<file path="src/rtl/reg_pkg.sv">
// Shared definitions for the register-layer readout engine:
// the readout FSM state encoding and the default captured word width.
package reg_pkg;

    localparam int REG_WIDTH_DEFAULT = 16;

    typedef enum logic [1:0] {
        IDLE  = 2'd0,
        SHIFT = 2'd1,
        PAR   = 2'd2,
        DONE  = 2'd3
    } readout_state_t;

endpackage

</file>
<file path="src/rtl/bit_down_counter.sv">
// Loadable down-counter with decrement enable and zero flag.
// Saturates at zero, so a caller that stops decrementing on zero never
// sees a wrap. Intended for bit counting in serial shifters.
module bit_down_counter #(
    parameter int CW = 4
) (
    input  logic          clk,
    input  logic          rst_n,
    input  logic          load_i,
    input  logic [CW-1:0] load_val_i,
    input  logic          dec_i,
    output logic [CW-1:0] count_o,
    output logic          zero_o
);

    logic [CW-1:0] count_q;
    logic [CW-1:0] count_d;

    // Load takes priority over decrement; decrement stops at zero.
    always_comb begin
        count_d = count_q;
        if (load_i) begin
            count_d = load_val_i;
        end else if (dec_i && (count_q != '0)) begin
            count_d = count_q - 1'b1;
        end
    end

    // Counter register, cleared by the asynchronous reset.
    always_ff @(posedge clk or negedge rst_n) begin
        if (!rst_n) begin
            count_q <= '0;
        end else begin
            count_q <= count_d;
        end
    end

    assign count_o = count_q;
    assign zero_o  = (count_q == '0);

endmodule

</file>
<file path="src/rtl/reg_readout_ser.sv">
// Serial readout engine: captures a parallel register word and shifts it
// out MSB first, one bit per accepted beat over ser_valid/ser_ready.
// Optional feature macro: REG_READOUT_PARITY_EN appends one even-parity
// beat after the data bits; that beat then carries ser_last.
//
// Handshake: a beat completes on a rising edge where ser_valid, ser_ready
// and en are all high. ser_valid depends only on registered state, so the
// consumer may wait on it freely; ser_ready is never combinationally
// reflected on any output. en = 0 freezes everything except DONE->IDLE.
module reg_readout_ser
    import reg_pkg::*;
#(
    parameter int WIDTH = REG_WIDTH_DEFAULT
) (
    input  logic                     clk,
    input  logic                     rst_n,
    input  logic                     en,
    input  logic                     load_req,
    input  logic [WIDTH-1:0]         data_in,
    output logic                     ready,
    output logic                     ser_out,
    output logic                     ser_valid,
    input  logic                     ser_ready,
    output logic                     ser_last,
    output logic                     done,
    output readout_state_t           dbg_state,
    output logic [$clog2(WIDTH)-1:0] dbg_bitcnt
);

    // Width of the bit counter; WIDTH is expected to be 8 or 16.
    localparam int            CW      = $clog2(WIDTH);
    localparam logic [CW-1:0] CNT_MAX = CW'(WIDTH - 1);

    readout_state_t state_q;
    readout_state_t state_d;

    logic [WIDTH-1:0] shreg_q;
    logic [WIDTH-1:0] shreg_d;

    logic [CW-1:0] bitcnt;
    logic          bitcnt_zero;

    logic load_fire;
    logic beat_fire;
    logic shift_beat;

`ifdef REG_READOUT_PARITY_EN
    logic par_q;
    logic par_d;
`endif

    assign load_fire  = (state_q == IDLE) && load_req && en;
    assign beat_fire  = ser_valid && ser_ready && en;
    assign shift_beat = beat_fire && (state_q == SHIFT);

    // State register.
    always_ff @(posedge clk or negedge rst_n) begin
        if (!rst_n) begin
            state_q <= IDLE;
        end else begin
            state_q <= state_d;
        end
    end

    // Next-state logic; DONE always returns to IDLE regardless of en.
    always_comb begin
        state_d = state_q;
        case (state_q)
            IDLE: begin
                if (load_fire) begin
                    state_d = SHIFT;
                end
            end
            SHIFT: begin
                if (shift_beat && bitcnt_zero) begin
`ifdef REG_READOUT_PARITY_EN
                    state_d = PAR;
`else
                    state_d = DONE;
`endif
                end
            end
`ifdef REG_READOUT_PARITY_EN
            PAR: begin
                if (beat_fire) begin
                    state_d = DONE;
                end
            end
`endif
            DONE: begin
                state_d = IDLE;
            end
            default: begin
                state_d = IDLE;
            end
        endcase
    end

    // Output decode from registered state only.
    always_comb begin
        ser_valid = 1'b0;
        ser_out   = 1'b0;
        ser_last  = 1'b0;
        done      = 1'b0;
        case (state_q)
            SHIFT: begin
                ser_valid = 1'b1;
                ser_out   = shreg_q[WIDTH-1];
`ifndef REG_READOUT_PARITY_EN
                ser_last  = bitcnt_zero;
`endif
            end
`ifdef REG_READOUT_PARITY_EN
            PAR: begin
                ser_valid = 1'b1;
                ser_out   = par_q;
                ser_last  = 1'b1;
            end
`endif
            DONE: begin
                done = 1'b1;
            end
            default: begin
                ser_valid = 1'b0;
            end
        endcase
    end

    // Shift register: capture on load, shift left with zero fill per data beat.
    always_comb begin
        shreg_d = shreg_q;
        if (load_fire) begin
            shreg_d = data_in;
        end else if (shift_beat) begin
            shreg_d = {shreg_q[WIDTH-2:0], 1'b0};
        end
    end

    // Shift register storage.
    always_ff @(posedge clk or negedge rst_n) begin
        if (!rst_n) begin
            shreg_q <= '0;
        end else begin
            shreg_q <= shreg_d;
        end
    end

`ifdef REG_READOUT_PARITY_EN
    // Even-parity bit of the captured word, computed once at load.
    always_comb begin
        par_d = par_q;
        if (load_fire) begin
            par_d = ^data_in;
        end
    end

    // Parity storage.
    always_ff @(posedge clk or negedge rst_n) begin
        if (!rst_n) begin
            par_q <= 1'b0;
        end else begin
            par_q <= par_d;
        end
    end
`endif

    // Bit counter: loaded with WIDTH-1 at capture, decremented per data beat.
    bit_down_counter #(
        .CW (CW)
    ) u_bitcnt (
        .clk        (clk),
        .rst_n      (rst_n),
        .load_i     (load_fire),
        .load_val_i (CNT_MAX),
        .dec_i      (shift_beat),
        .count_o    (bitcnt),
        .zero_o     (bitcnt_zero)
    );

    assign ready      = (state_q == IDLE);
    assign dbg_state  = state_q;
    assign dbg_bitcnt = bitcnt;

endmodule

</file>
<file path="config.mk">
export PLATFORM = asap7
export DESIGN_NAME = reg_readout_ser
export DESIGN_NICKNAME = d
export VERILOG_FILES = /design/src/rtl/reg_pkg.sv /design/src/rtl/bit_down_counter.sv /design/src/rtl/reg_readout_ser.sv
export SDC_FILE = /design/constraint.sdc
export NUM_CORES = 1
export LEC_CHECK = 0
export CORE_UTILIZATION = 50
export CORNER = TC
export DETAILED_ROUTE_END_ITERATION = 6
export DONT_BUFFER_PORTS = 1
export MAX_ROUTING_LAYER = M5
export PLACE_DENSITY = 0.72
export SKIP_CTS_REPAIR_TIMING = 1
export SKIP_LAST_GASP = 1
export SLEW_MARGIN = 20
export SYNTH_ARGS = -nofsm -noshare
export SYNTH_HDL_FRONTEND = slang
export SYNTH_SLANG_ARGS = --single-unit
</file>
<file path="constraint.sdc">
# times in ps, capacitances in fF
create_clock -name clk -period 510 [get_ports clk]
set_input_delay 25.5 -clock clk [delete_from_list [all_inputs] [get_ports clk]]
set_output_delay 25.5 -clock clk [all_outputs]
set_load 0.5 [all_outputs]
</file>
* Yosys cells after proc, flatten, opt, wreduce, memory -nomap -nowiden
Cells that the tools add are included.
Storage, ports and cells: flip-flop bits (word level) 22, bits of input ports 21, output and inout bits 11, logic and storage cells 32
Cells by class: $add $sub $neg 1, equality and inequality tests 4, muxes and demuxes 11, reductions and logical operators 13
Operators by type and width (number):
- $mux W16 | 2
- $mux W4 | 2
- $logic_and A1 B1 Y1 | 7
- $logic_not A4 Y1 | 1
- $mux W1 | 4
- $mux W2 | 2
- $ne A2 B1 Y1 const B | 2
- $pmux W2 S2 | 1
- $reduce_bool A2 Y1 | 2
- $reduce_bool A4 Y1 | 1
- $sub A4 B1 Y4 const B | 1
- $eq A2 B1 Y1 const B | 1
- $eq A2 B2 Y1 const B | 1
- $logic_not A2 Y1 | 1
- $reduce_and A2 Y1 | 1

* Depth between registers and ports, before layout
Gate-level depths: netlist (run 1).
depth after elaboration 8, mapped depth 6, mapped depth without buffers 4

* Modules after synthesis
Synthesis (run 1) repeated with hierarchy kept, for this count alone.
Second synthesis, totals: cells, all modules 115, area, all modules 17.234 um^2
By module, submodules not included:
- reg_readout_ser | instances 1, cells an instance 87, area an instance 13.355 um^2, sequential area each 6.823 um^2
- bit_down_counter | instances 1, cells an instance 28, area an instance 3.878 um^2, sequential area each 1.516 um^2

* Least setup slack after synthesis (run 1)
Ideal clock, no wire load.
kind reg2reg, start point reg state_q[0], in the netlist dbg_state[0], end point reg shreg_q[10], library setup time 18.7 ps, arrival time 207.3 ps, required time 491.3 ps, setup slack 284.0 ps, cell stages (with the launch flop) 6, buffers on the path 1, clock period less this slack 226.0 ps, path through DFFASRHQNx1 INVx3 AND4x2 BUFx3 AO32x1 AO21x2
Between the ends: word-level cells in the longest chain between the ends 6, elaborated cells between the ends (all ways) 10, those cells by class eq/ne (1); mux (2); reduce/logical (7)
Ends and longest elaborated chain:
- from (decl) | RTL line reg_readout_ser.sv:34 | readout_state_t state_q;
- from (signal assigned) | RTL line reg_readout_ser.sv:61 | state_q <= state_d;
- $eq A2 B1 Y1 | RTL line reg_readout_ser.sv:54, reg_readout_ser.sv:105
- $mux W1 | RTL line reg_readout_ser.sv:105 | case (state_q)
- $logic_and A1 B1 Y1 (2 in a row) | RTL line reg_readout_ser.sv:53 | assign beat_fire = ser_valid && ser_ready && en;
- $logic_and A1 B1 Y1 | RTL line reg_readout_ser.sv:54 | assign shift_beat = beat_fire && (state_q == SHIFT);
- $reduce_bool A2 Y1 (no source line)
- to (signal assigned) | RTL line reg_readout_ser.sv:144 | shreg_q <= shreg_d;
- to (decl) | RTL line reg_readout_ser.sv:37 | logic [WIDTH-1:0] shreg_q;
Several ways; a longest one is shown, not always the timed one. A chain may end at the register's enable or synchronous reset.

* Worst setup path in the final report (run 1)
start point reg state_q[1], in the netlist dbg_state[1], end point reg shreg_q[0]
Same word-level chain as after synthesis.

==> results of run 1 <==
-- flip-flops by register name, indices dropped and copies added, names as in the netlist --
register,flops
dbg_state,2
shreg_q,16
u_bitcnt.count_o,4
-- cell type report --
type / count / area (um^2)
Sequential cell: 22 / 8.34
Tie cell: 22 / 0.962
Tap cell: 40 / 1.17
Timing Repair Buffer: 23 / 1.68
Inverter: 25 / 1.20
Fill cell: 171 / 10.6
Multi-Input combinational cell: 54 / 5.67
Clock buffer: 4 / 0.394
-- per-stage QoR --
step           util [%]  instances  total power, uW  instance area [um^2]  hold slack, ps
6_report           64.6        190              183                  19.4            9.23
3_5_place_dp       57.7        163              152                  17.3            4.64
3_3_place_gp       57.7        163              151                  17.3            4.79
2_1_floorplan         -        128              149                  16.8            4.34
4_1_cts            59.0        167              179                  17.7           -53.2
5_1_grt            64.6        190              190                  19.4            5.87
-- path summary, 6_finish.rpt --
check / endpoint / slack [ps] / cells after the start
hold / removal: u_bitcnt.count_o[0]$_DFFE_PN0P_ / 9 / 3
max in group asynchronous: shreg_q[2]$_DFFE_PN0P_ / 435 / 4
min in group asynchronous: u_bitcnt.count_o[0]$_DFFE_PN0P_ / 11 / 3
setup reg to reg: shreg_q[0]$_DFFE_PN0P_ / 234 / 6
setup / recovery: shreg_q[0]$_DFFE_PN0P_ / 234 / 6
hold reg to reg: u_bitcnt.count_o[3]$_DFFE_PN0P_ / 59 / 1
-- power groups by stage --
stage | combinational, uW | clock (uW) | sequential [uW]
detailed placement | 67.2 | 0 | 84.7
floorplan | 66.8 | 0 | 82.2
CTS | 67.6 | 28.2 | 83.0
finish | 72.5 | 27.7 | 82.8
global placement | 66.8 | 0 | 84.0
global route | 76.4 | 29.6 | 84.1
-- synth_stat cells --
cell,n,area (um^2)
AO221x1,2,0.292
AND4x2,2,0.233
NOR2x1,2,0.175
AND3x1,3,0.262
AND2x2,6,0.525
BUFx12f,1,0.262
OA21x2,2,0.204
DFFASRHQNx1,22,8.34
BUFx6f,1,0.146
BUFx2,1,0.0729
INVx1,23,1.01
INVx3,1,0.0729
AO32x1,16,1.87
INVx6,1,0.117
BUFx3,2,0.175
TIEHIx1,1,0.0437
OAI21x1,1,0.117
AO21x2,10,1.02
AO21x1,7,0.612
OR5x1,1,0.117
OR4x1,1,0.102
AND2x4,1,0.146
-- worst max-delay path: cells and delay by family, from the launching register on --
family | cells | cell delay [ps]
buffers and inverters | 3 | 54
AND/OR/NAND/NOR | 2 | 82
AO/OA/AOI/OAI | 1 | 36
flip-flops | 1 | 99
-- cells by family after synthesis --
family	Yosys count	synth area share (%)
AO/OA/AOI/OAI	38	25.8
buffers and inverters	30	11.6
flip-flops	22	52.4
AND/OR/NAND/NOR	16	9.81
other	1	0.275
-- routing by layer --
metal  global-route usage (%)  wire length (um)  part of all wire [%]
M5                       3.17                23                   7.5
M3                       11.8               140                    46
M2                       13.6               112                    37
M6                          -                 0                     0
M7                          -                 0                     0
M4                       2.69                29                   9.5
==> impl_metrics.json, run 1 <==
{
  "fp.coreArea_um2": 30.0,
  "grt_pass1_wl_um": 475,
  "drt_pre_antenna_iters": 4,
  "max-cap-violations": 0,
  "setup_slack_ps": 234,
  "drt_iter0_drc": 28,
  "clockBufferDepth": 2,
  "area_delta_synth_final_pct": 22.0,
  "drive_gt1_share_pct": 33.3,
  "slowest_delay_ps": 99,
  "drc": 0,
  "grt_max_degree": 23,
  "worstPathRequired_ps": 557,
  "status": "completed",
  "postRouteAntennaNets": 0,
  "r2r-start": "dbg_state[1]$_DFFE_PN0P_",
  "hp-start": "load_req",
  "cts-root-buf": "BUFx2",
  "wire_per_inst_um": 1.61,
  "cts_sinks": 22,
  "cts_buffers": 3,
  "initial_core_util_pct": 53.0,
  "p_int_uw": 121,
  "crit_path_start": "dbg_state[1]$_DFFE_PN0P_",
  "pre_cts_ws_ps": 262,
  "grt_pass1_vias": 1036,
  "gp_congestion": 0.557,
  "swShare_pct": 33.8,
  "syn_area_um2": 15.9,
  "startpoint_type": "register",
  "total_leakage_power_uw": 0.0126,
  "fin_worst_skew_ps": 3.89,
  "rows": 20,
  "path_class": "reg2reg",
  "dp_hpwl_um": 209,
  "clkTransAtPathRegs_ps": 36,
  "cp_cell_sequence": "AND4x2, BUFx2, INVx1, AND2x4, AO32x1, BUFx2",
  "setup_viol": 0,
  "layout_min_cycle_time_ps": 276,
  "grt_use_total_pct": 8.23,
  "htreeDepth": 1,
  "via_per_inst": 6.46,
  "ys_ff_latch": 22,
  "clk_latency_ps": 47,
  "cpMaxStageDelayCell": "DFFASRHQNx1",
  "ir_drop_mv": 3.96,
  "clockPowerShare_pct": 15.1,
  "worst_pin_slew_ps": 87.1,
  "fin_tns_setup_ps": 0,
  "pwr-share-comb_pct": 39.6,
  "path_max_fanout": 16,
  "slew_violations": 0,
  "yosysUniqueCellTypes": 22,
  "seq_power_share_pct": 45.2,
  "end_kind": "register",
  "syn_area_per_cell_um2": 0.149,
  "seq_area_frac_synth_pct": 52.4,
  "rsz0062_at_grt": "false",
  "dieWidth_um": 7.64,
  "wirelength_um": 306,
  "switching_power_uw": 61.9,
  "final_cell_mix": "BUFx2, INVx1, DFFASRHQNx1, TIEHIx1, AO32x1",
  "syn_inst": 107,
  "diodes": 0,
  "ios": 32,
  "die_h_um": 7.64,
  "cts_tree": "built",
  "nNetsFinal": 172,
  "clock.fmax_mhz": 3620,
  "p_per_area_nw_per_um2": 9430,
  "finalHoldViolCount": 0,
  "hp-class": "in2reg",
  "cp_common_cell": "BUFx2",
  "yosys_warnings": 1,
  "io_buffers": 0,
  "num_vias": 1227,
  "min_period_over_period_pct": 54.1,
  "maxSlewHeadroom_pct": 72.8,
  "layout_commonest_cell": "BUFx2",
  "globalRouteOverflowTotal": 0,
  "dieArea_um2": 58.4,
  "cp.arrival_ps": 323
}
Note: power is estimated with default switching activity, not from simulation.
==> run 2: changes to the inputs <==
ABC_AREA = 1   (was unset)
PLACE_DENSITY = 0.74   (was 0.72)
clock period = 230 ps   (was 510 ps; I/O delays follow)
==> run 2 against run 1 <==
Net effect: the run now ends with negative setup slack unresolved; clock skew rose by 0.64 ps; flip-flop and latch count did not move; fmax rose by 18%; worst setup slack got worse by 240 ps; cell count rose by 38%; routed wire length rose by 18%; count of clock-buffer cells in the layout did not move; total power rose to 3.0 times the previous value; global-route usage fell by 0.51 points; critical path type unchanged.
==> impl_metrics.json, run 2 <==
{
  "cts_tree": "built",
  "setup_slack_ps": -4.22,
  "postRouteAntennaNets": 0,
  "m4WireLength_um": 26,
  "syn_area_um2": 19.2,
  "setup_viol": 6,
  "synth_most_common_cell": "NAND2x1",
  "multi_input_area_um2": 9.30,
  "nNetsFinal": 241,
  "layout_commonest_cell": "BUFx2",
  "register_area_um2": 8.34,
  "cp.arrival_ps": 267,
  "end_kind": "register",
  "yosysUniqueCellTypes": 21,
  "drive_gt1_share_pct": 42.0,
  "syn_inst": 133,
  "layout_min_cycle_time_ps": 234,
  "top_layer_used": "M5",
  "slew_violations": 0,
  "grt_max_degree": 23,
  "rrSetupSlack_ps": -4,
  "clockBufferDepth": 2,
  "worstPathRequired_ps": 262,
  "initial_core_util_pct": 52.4,
  "clock.fmax_mhz": 4270,
  "area_delta_synth_final_pct": 39.3,
  "globalRouteOverflowTotal": 0,
  "cts-root-buf": "BUFx2",
  "n_fill_cell": 192,
  "dp_hpwl_um": 240,
  "grt_pass1_wl_um": 504,
  "drt_iter0_drc": 9,
  "drt_pre_antenna_iters": 2,
  "synth_commonest_cells": "NAND2x1, INVx1, DFFASRHQNx1",
  "die_h_um": 8.19,
  "synthFlopType": "DFFASRHQNx1",
  "ios": 32,
  "fin_worst_skew_ps": 4.53,
  "max-cap-violations": 0,
  "clkTransAtPathRegs_ps": 37,
  "dieArea_um2": 67.1,
  "fin_area_um2": 26.7,
  "gp_congestion": 0.548,
  "status": "complete, but fails checks",
  "drc": 0,
  "fp.coreArea_um2": 36.6,
  "path_max_fanout": 16,
  "wirelength_um": 362,
  "synthTopCellsByArea": "DFFASRHQNx1, NAND2x1, AOI22x1, NAND2x2, INVx1",
  "num_vias": 1397,
  "yosys_warnings": 1,
  "grt_use_total_pct": 7.73,
  "min_period_over_period_pct": 102,
  "final_cell_mix": "BUFx2, NAND2x1, INVx1",
  "violations": "negative setup slack",
  "cts_buffers": 3,
  "placed_cell_area_um2": 21.8,
  "cts_sinks": 22,
  "top_register": "shreg_q",
  "async_flop_share_pct": 100,
  "path_class": "reg2reg",
  "drt-m2-wl_um": 127,
  "via_per_inst": 5.31,
  "ir_drop_mv": 6.84,
  "finalHoldViolCount": 0,
  "fin_tns_setup_ps": -12.0,
  "wire_per_inst_um": 1.38,
  "grt_pass1_vias": 1114,
  "hp-class": "in2reg",
  "p_per_area_nw_per_um2": 20900,
  "total_leakage_power_uw": 0.0197,
  "diodes": 0,
  "rsz0062_at_grt": "true",
  "syn_area_per_cell_um2": 0.144,
  "htreeDepth": 1,
  "synth_area_leader_cell": "DFFASRHQNx1",
  "dieWidth_um": 8.19,
  "clk_latency_ps": 48,
  "io_buffers": 0,
  "worst_pin_slew_ps": 93.4,
  "route.m3.wl_um": 196,
  "seq_area_frac_synth_pct": 43.5,
  "ys_ff_latch": 22,
  "largest_reg_flops": 16,
  "startpoint_type": "register",
  "fin_total_pwr_uw": 557,
  "hold_slack_ps": 0.440,
  "maxSlewHeadroom_pct": 70.8,
  "yosysTopAreaCellShare_pct": 43.5,
  "rows": 22
}
-- run 2: cell count changes in the layout (fill, tap and decap cells not counted), sizes merged, moves of 3 or more --
cell,previous run,this run
NAND2,0,41
AOI22,0,15
AND3,3,0
AO21,17,1
AO32,16,0
BUF,27,69
NOR2,2,9
AND2,7,4
AOI21,0,3
-- run 2: stage by stage --
step / setup slack, ps / cells / util (%)
after floorplan: -17.4 / 154 / -
after global placement: 6.09 / 203 / 59.5
after detailed placement: 0.164 / 203 / 59.5
after CTS: -9.53 / 207 / 60.6
after global routing: -7.69 / 263 / 73.0
final: -4.22 / 263 / 73.0
-- run 2: area by class of cell --
cell class	count	share of cell area, %
clock buffer	4	1.47
timing repair buffer	65	19.6
tie	22	3.60
tap	44	4.81
inverter	25	4.42
multi-input combinational	81	34.8
sequential	22	31.2
-- run 2: worst paths after layout --
kind / start / end / cells after the start
worst max-delay path: dbg_state[1]$_DFFE_PN0P_ / shreg_q[10]$_DFFE_PN0P_ / 7
worst min-delay path: en / u_bitcnt.count_o[1]$_DFFE_PN0P_ / 4
worst max register to register: dbg_state[1]$_DFFE_PN0P_ / shreg_q[10]$_DFFE_PN0P_ / 7
worst min register to register: shreg_q[11]$_DFFE_PN0P_ / shreg_q[12]$_DFFE_PN0P_ / 3
max in group asynchronous: rst_n / shreg_q[15]$_DFFE_PN0P_ / 3
min in group asynchronous: rst_n / shreg_q[11]$_DFFE_PN0P_ / 3
-- run 2: critical path: stages (launching register included) --
cell	delay, ps
DFFASRHQNx1	76
BUFx3	32
NAND2x2	17
NOR2x2	15
NOR2x2	16
BUFx12f	23
NAND2x1	17
NAND2x2	14
-- run 2: logic make-up after synthesis --
logic type             synth area share (%)
AOI/OAI and AO/OA                      16.1
DFF                                    43.5
buffers and inverters                  8.90
and+or+nand+nor                        31.3
other                                 0.228
-- run 2: metal layers --
metal / track usage (%) / vias up
M1: - / 559
M2: 12.5 / 746
M3: 11.1 / 69
M4: 3.01 / 23
M5: 2.71 / 0
M6: - / 0
M7: - / -
-- run 2: power by group --
part	switching [uW]	internal, uW	total, uW	leakage (uW)
registers	24.5	168	193	0.00351
logic	176	125	301	0.0158
clock network	34.7	28.1	62.8	0.000443
total	235	322	557	0.0197
==> run 3: changes to the inputs <==
ABC_CLOCK_PERIOD_IN_PS = 230   (was unset)
CORE_UTILIZATION = 45   (was 50)
PLACE_DENSITY = 0.68   (was 0.74)
SETUP_SLACK_MARGIN = 20.0   (was unset)
==> run 3 against run 2 <==
Net effect: the run ends with negative hold slack unresolved; critical endpoint is now ser_last; worst hold slack worse by 1.2 ps; routed wire length down 0.55%; die area up 8.3%; fmax up 1.8%; worst setup slack better by 4.3 ps; total power up 2.6%; sequential power about the same; global-route usage down 0.27 points; combinational power up 8.6%; via count up 1.9%; clock skew up 0.39 ps.
==> impl_metrics.json, run 3 (synthesis gave the netlist of run 2 again) <==
{
  "status": "complete, but fails checks",
  "cts-root-buf": "BUFx2",
  "path_max_fanout": 3,
  "setup_slack_ps": 0.0272,
  "ir_drop_mv": 6.61,
  "gp_congestion": 0.537,
  "clockBufferDepth": 2,
  "initial_core_util_pct": 47.6,
  "final_cell_mix": "BUFx2, INVx1, DFFASRHQNx1, TIEHIx1, NAND2x1",
  "clock.fmax_mhz": 4350,
  "cp_cell_sequence": "BUFx3, INVx4, NOR2x2, BUFx6f, AND2x4",
  "rows": 23,
  "hp-class": "in2reg",
  "cp_top_family": "flip-flops",
  "dp_hpwl_um": 249,
  "drc": 0,
  "htreeDepth": 1,
  "layout_commonest_cell": "BUFx2",
  "m4WireLength_um": 34,
  "path_class": "reg2out",
  "max-cap-violations": 0,
  "grt_pass1_wl_um": 504,
  "hp-start": "en",
  "dieArea_um2": 72.7,
  "cts_sinks": 22,
  "top_register": "shreg_q",
  "startpoint_type": "register",
  "slowest_delay_ps": 76,
  "io_buffers": 0,
  "violations": "negative hold slack",
  "cts_tree": "built",
  "setup_viol": 0,
  "postRouteAntennaNets": 0,
  "wirelength_um": 360,
  "grt_use_total_pct": 7.45,
  "cp.arrival_ps": 218,
  "whs_path_depth": 4,
  "crit_buf_inv": 3,
  "nNetsFinal": 249,
  "min_to": "u_bitcnt.count_o[1]$_DFFE_PN0P_",
  "r2r_cells": 7,
  "worst_pin_slew_ps": 94.3,
  "rsz0062_at_grt": "true",
  "fin_worst_skew_ps": 4.92,
  "end_kind": "output port",
  "grt_max_degree": 23,
  "total_leakage_power_uw": 0.0219,
  "cts_buffers": 3,
  "diodes": 0,
  "slew_violations": 0,
  "drt-m2-wl_um": 121,
  "worstReg2RegEnd": "shreg_q[5]$_DFFE_PN0P_",
  "r2r-start": "dbg_state[1]$_DFFE_PN0P_",
  "grt_pass1_vias": 1116,
  "dieWidth_um": 8.52,
  "finalHoldViolCount": 1,
  "min_period_over_period_pct": 100,
  "drt_iter0_drc": 19,
  "ios": 32,
  "hold_slack_ps": -0.719,
  "maxSlewHeadroom_pct": 70.5,
  "area_delta_synth_final_pct": 46.2,
  "p_per_area_nw_per_um2": 20400,
  "largest_reg_flops": 16,
  "drt_pre_antenna_iters": 2,
  "n_fill_cell": 211,
  "clkTransAtPathRegs_ps": 39,
  "pre_cts_ws_ps": 1.45,
  "num_vias": 1423,
  "clk_latency_ps": 49,
  "fp.coreArea_um2": 40.2,
  "route.m3.wl_um": 187,
  "rrSetupSlack_ps": 2,
  "worstPathRequired_ps": 219,
  "layout_min_cycle_time_ps": 230,
  "die_h_um": 8.52,
  "globalRouteOverflowTotal": 0,
  "drive_gt1_share_pct": 48.0,
  "via_per_inst": 5.21,
  "cpMaxStageDelayCell": "DFFASRHQNx1",
  "wire_per_inst_um": 1.32
}
## run 3: cell types whose count changed in the layout (fill, tap and decap cells not counted)
cell and delta:
BUFx6f +2, NOR2x1 -1, BUFx3 +2, NAND2x1 -8
NAND2x2 +8, BUFx8 -1, INVx3 +1, BUFx2 +2
BUFx4f +1, BUFx4 +1, NOR2x2 +1
## run 3: worst max path at each step
stage                             startpoint                               to  slack, ps  cells past startpoint
floorplan           dbg_state[0]$_DFFE_PN0P_          shreg_q[10]$_DFFE_PN0P_        -17                      7
global placement    dbg_state[0]$_DFFE_PN0P_  u_bitcnt.count_o[0]$_DFFE_PN0P_          6                      6
detailed placement  dbg_state[0]$_DFFE_PN0P_  u_bitcnt.count_o[0]$_DFFE_PN0P_          1                      6
CTS                 dbg_state[1]$_DFFE_PN0P_                         ser_last        -12                      5
global route        dbg_state[1]$_DFFE_PN0P_                         ser_last         -6                      5
finish              dbg_state[1]$_DFFE_PN0P_                         ser_last       0.03                      5
## run 3: per-stage QoR
stage	utilization, %	TNS (ps)	power, uW	instances	area, um^2
2_1_floorplan	-	-166	424	154	20.3
3_3_place_gp	54.6	0	458	206	22.0
3_5_place_dp	54.6	0	462	206	22.0
4_1_cts	55.3	-12.5	512	210	22.3
5_1_grt	69.6	-41.1	595	273	28.0
6_report	69.6	0	571	273	28.0
## run 3: worst reg2reg max path, delay by kind of cell (launching register included)
| kind | cells | stage delay, ps |
|---|---|---|
| buf+inv | 2 | 57 |
| flops | 1 | 76 |
| simple gates | 5 | 82 |
## run 3: report_power, final
part / leakage [uW] / switching, uW / internal (uW)
clock: 0.000281 / 36.9 / 15.4
sequential: 0.00351 / 24.1 / 168
combinational: 0.0181 / 190 / 137
## run 3: final cells by class
class | count | area (um^2) | area share [%]
tie | 22 | 0.962 | 3.44
inverter | 25 | 1.18 | 4.22
clock inverter | 1 | 0.0729 | 0.260
clock buffer | 3 | 0.219 | 0.781
timing repair buffer | 73 | 6.07 | 21.7
tap | 46 | 1.34 | 4.79
sequential | 22 | 8.34 | 29.8
multi-input combinational | 81 | 9.83 | 35.1
## run 3: routing by layer
layer  vias up  part of all wire [%]  GRT usage, %
M7           -                     0             -
M6           0                     0             -
M5           0                   4.7          2.11
M4          21                   9.4          2.60
M3          88                    52          11.1
M2         739                    34          12.2
M1         575                     -             -
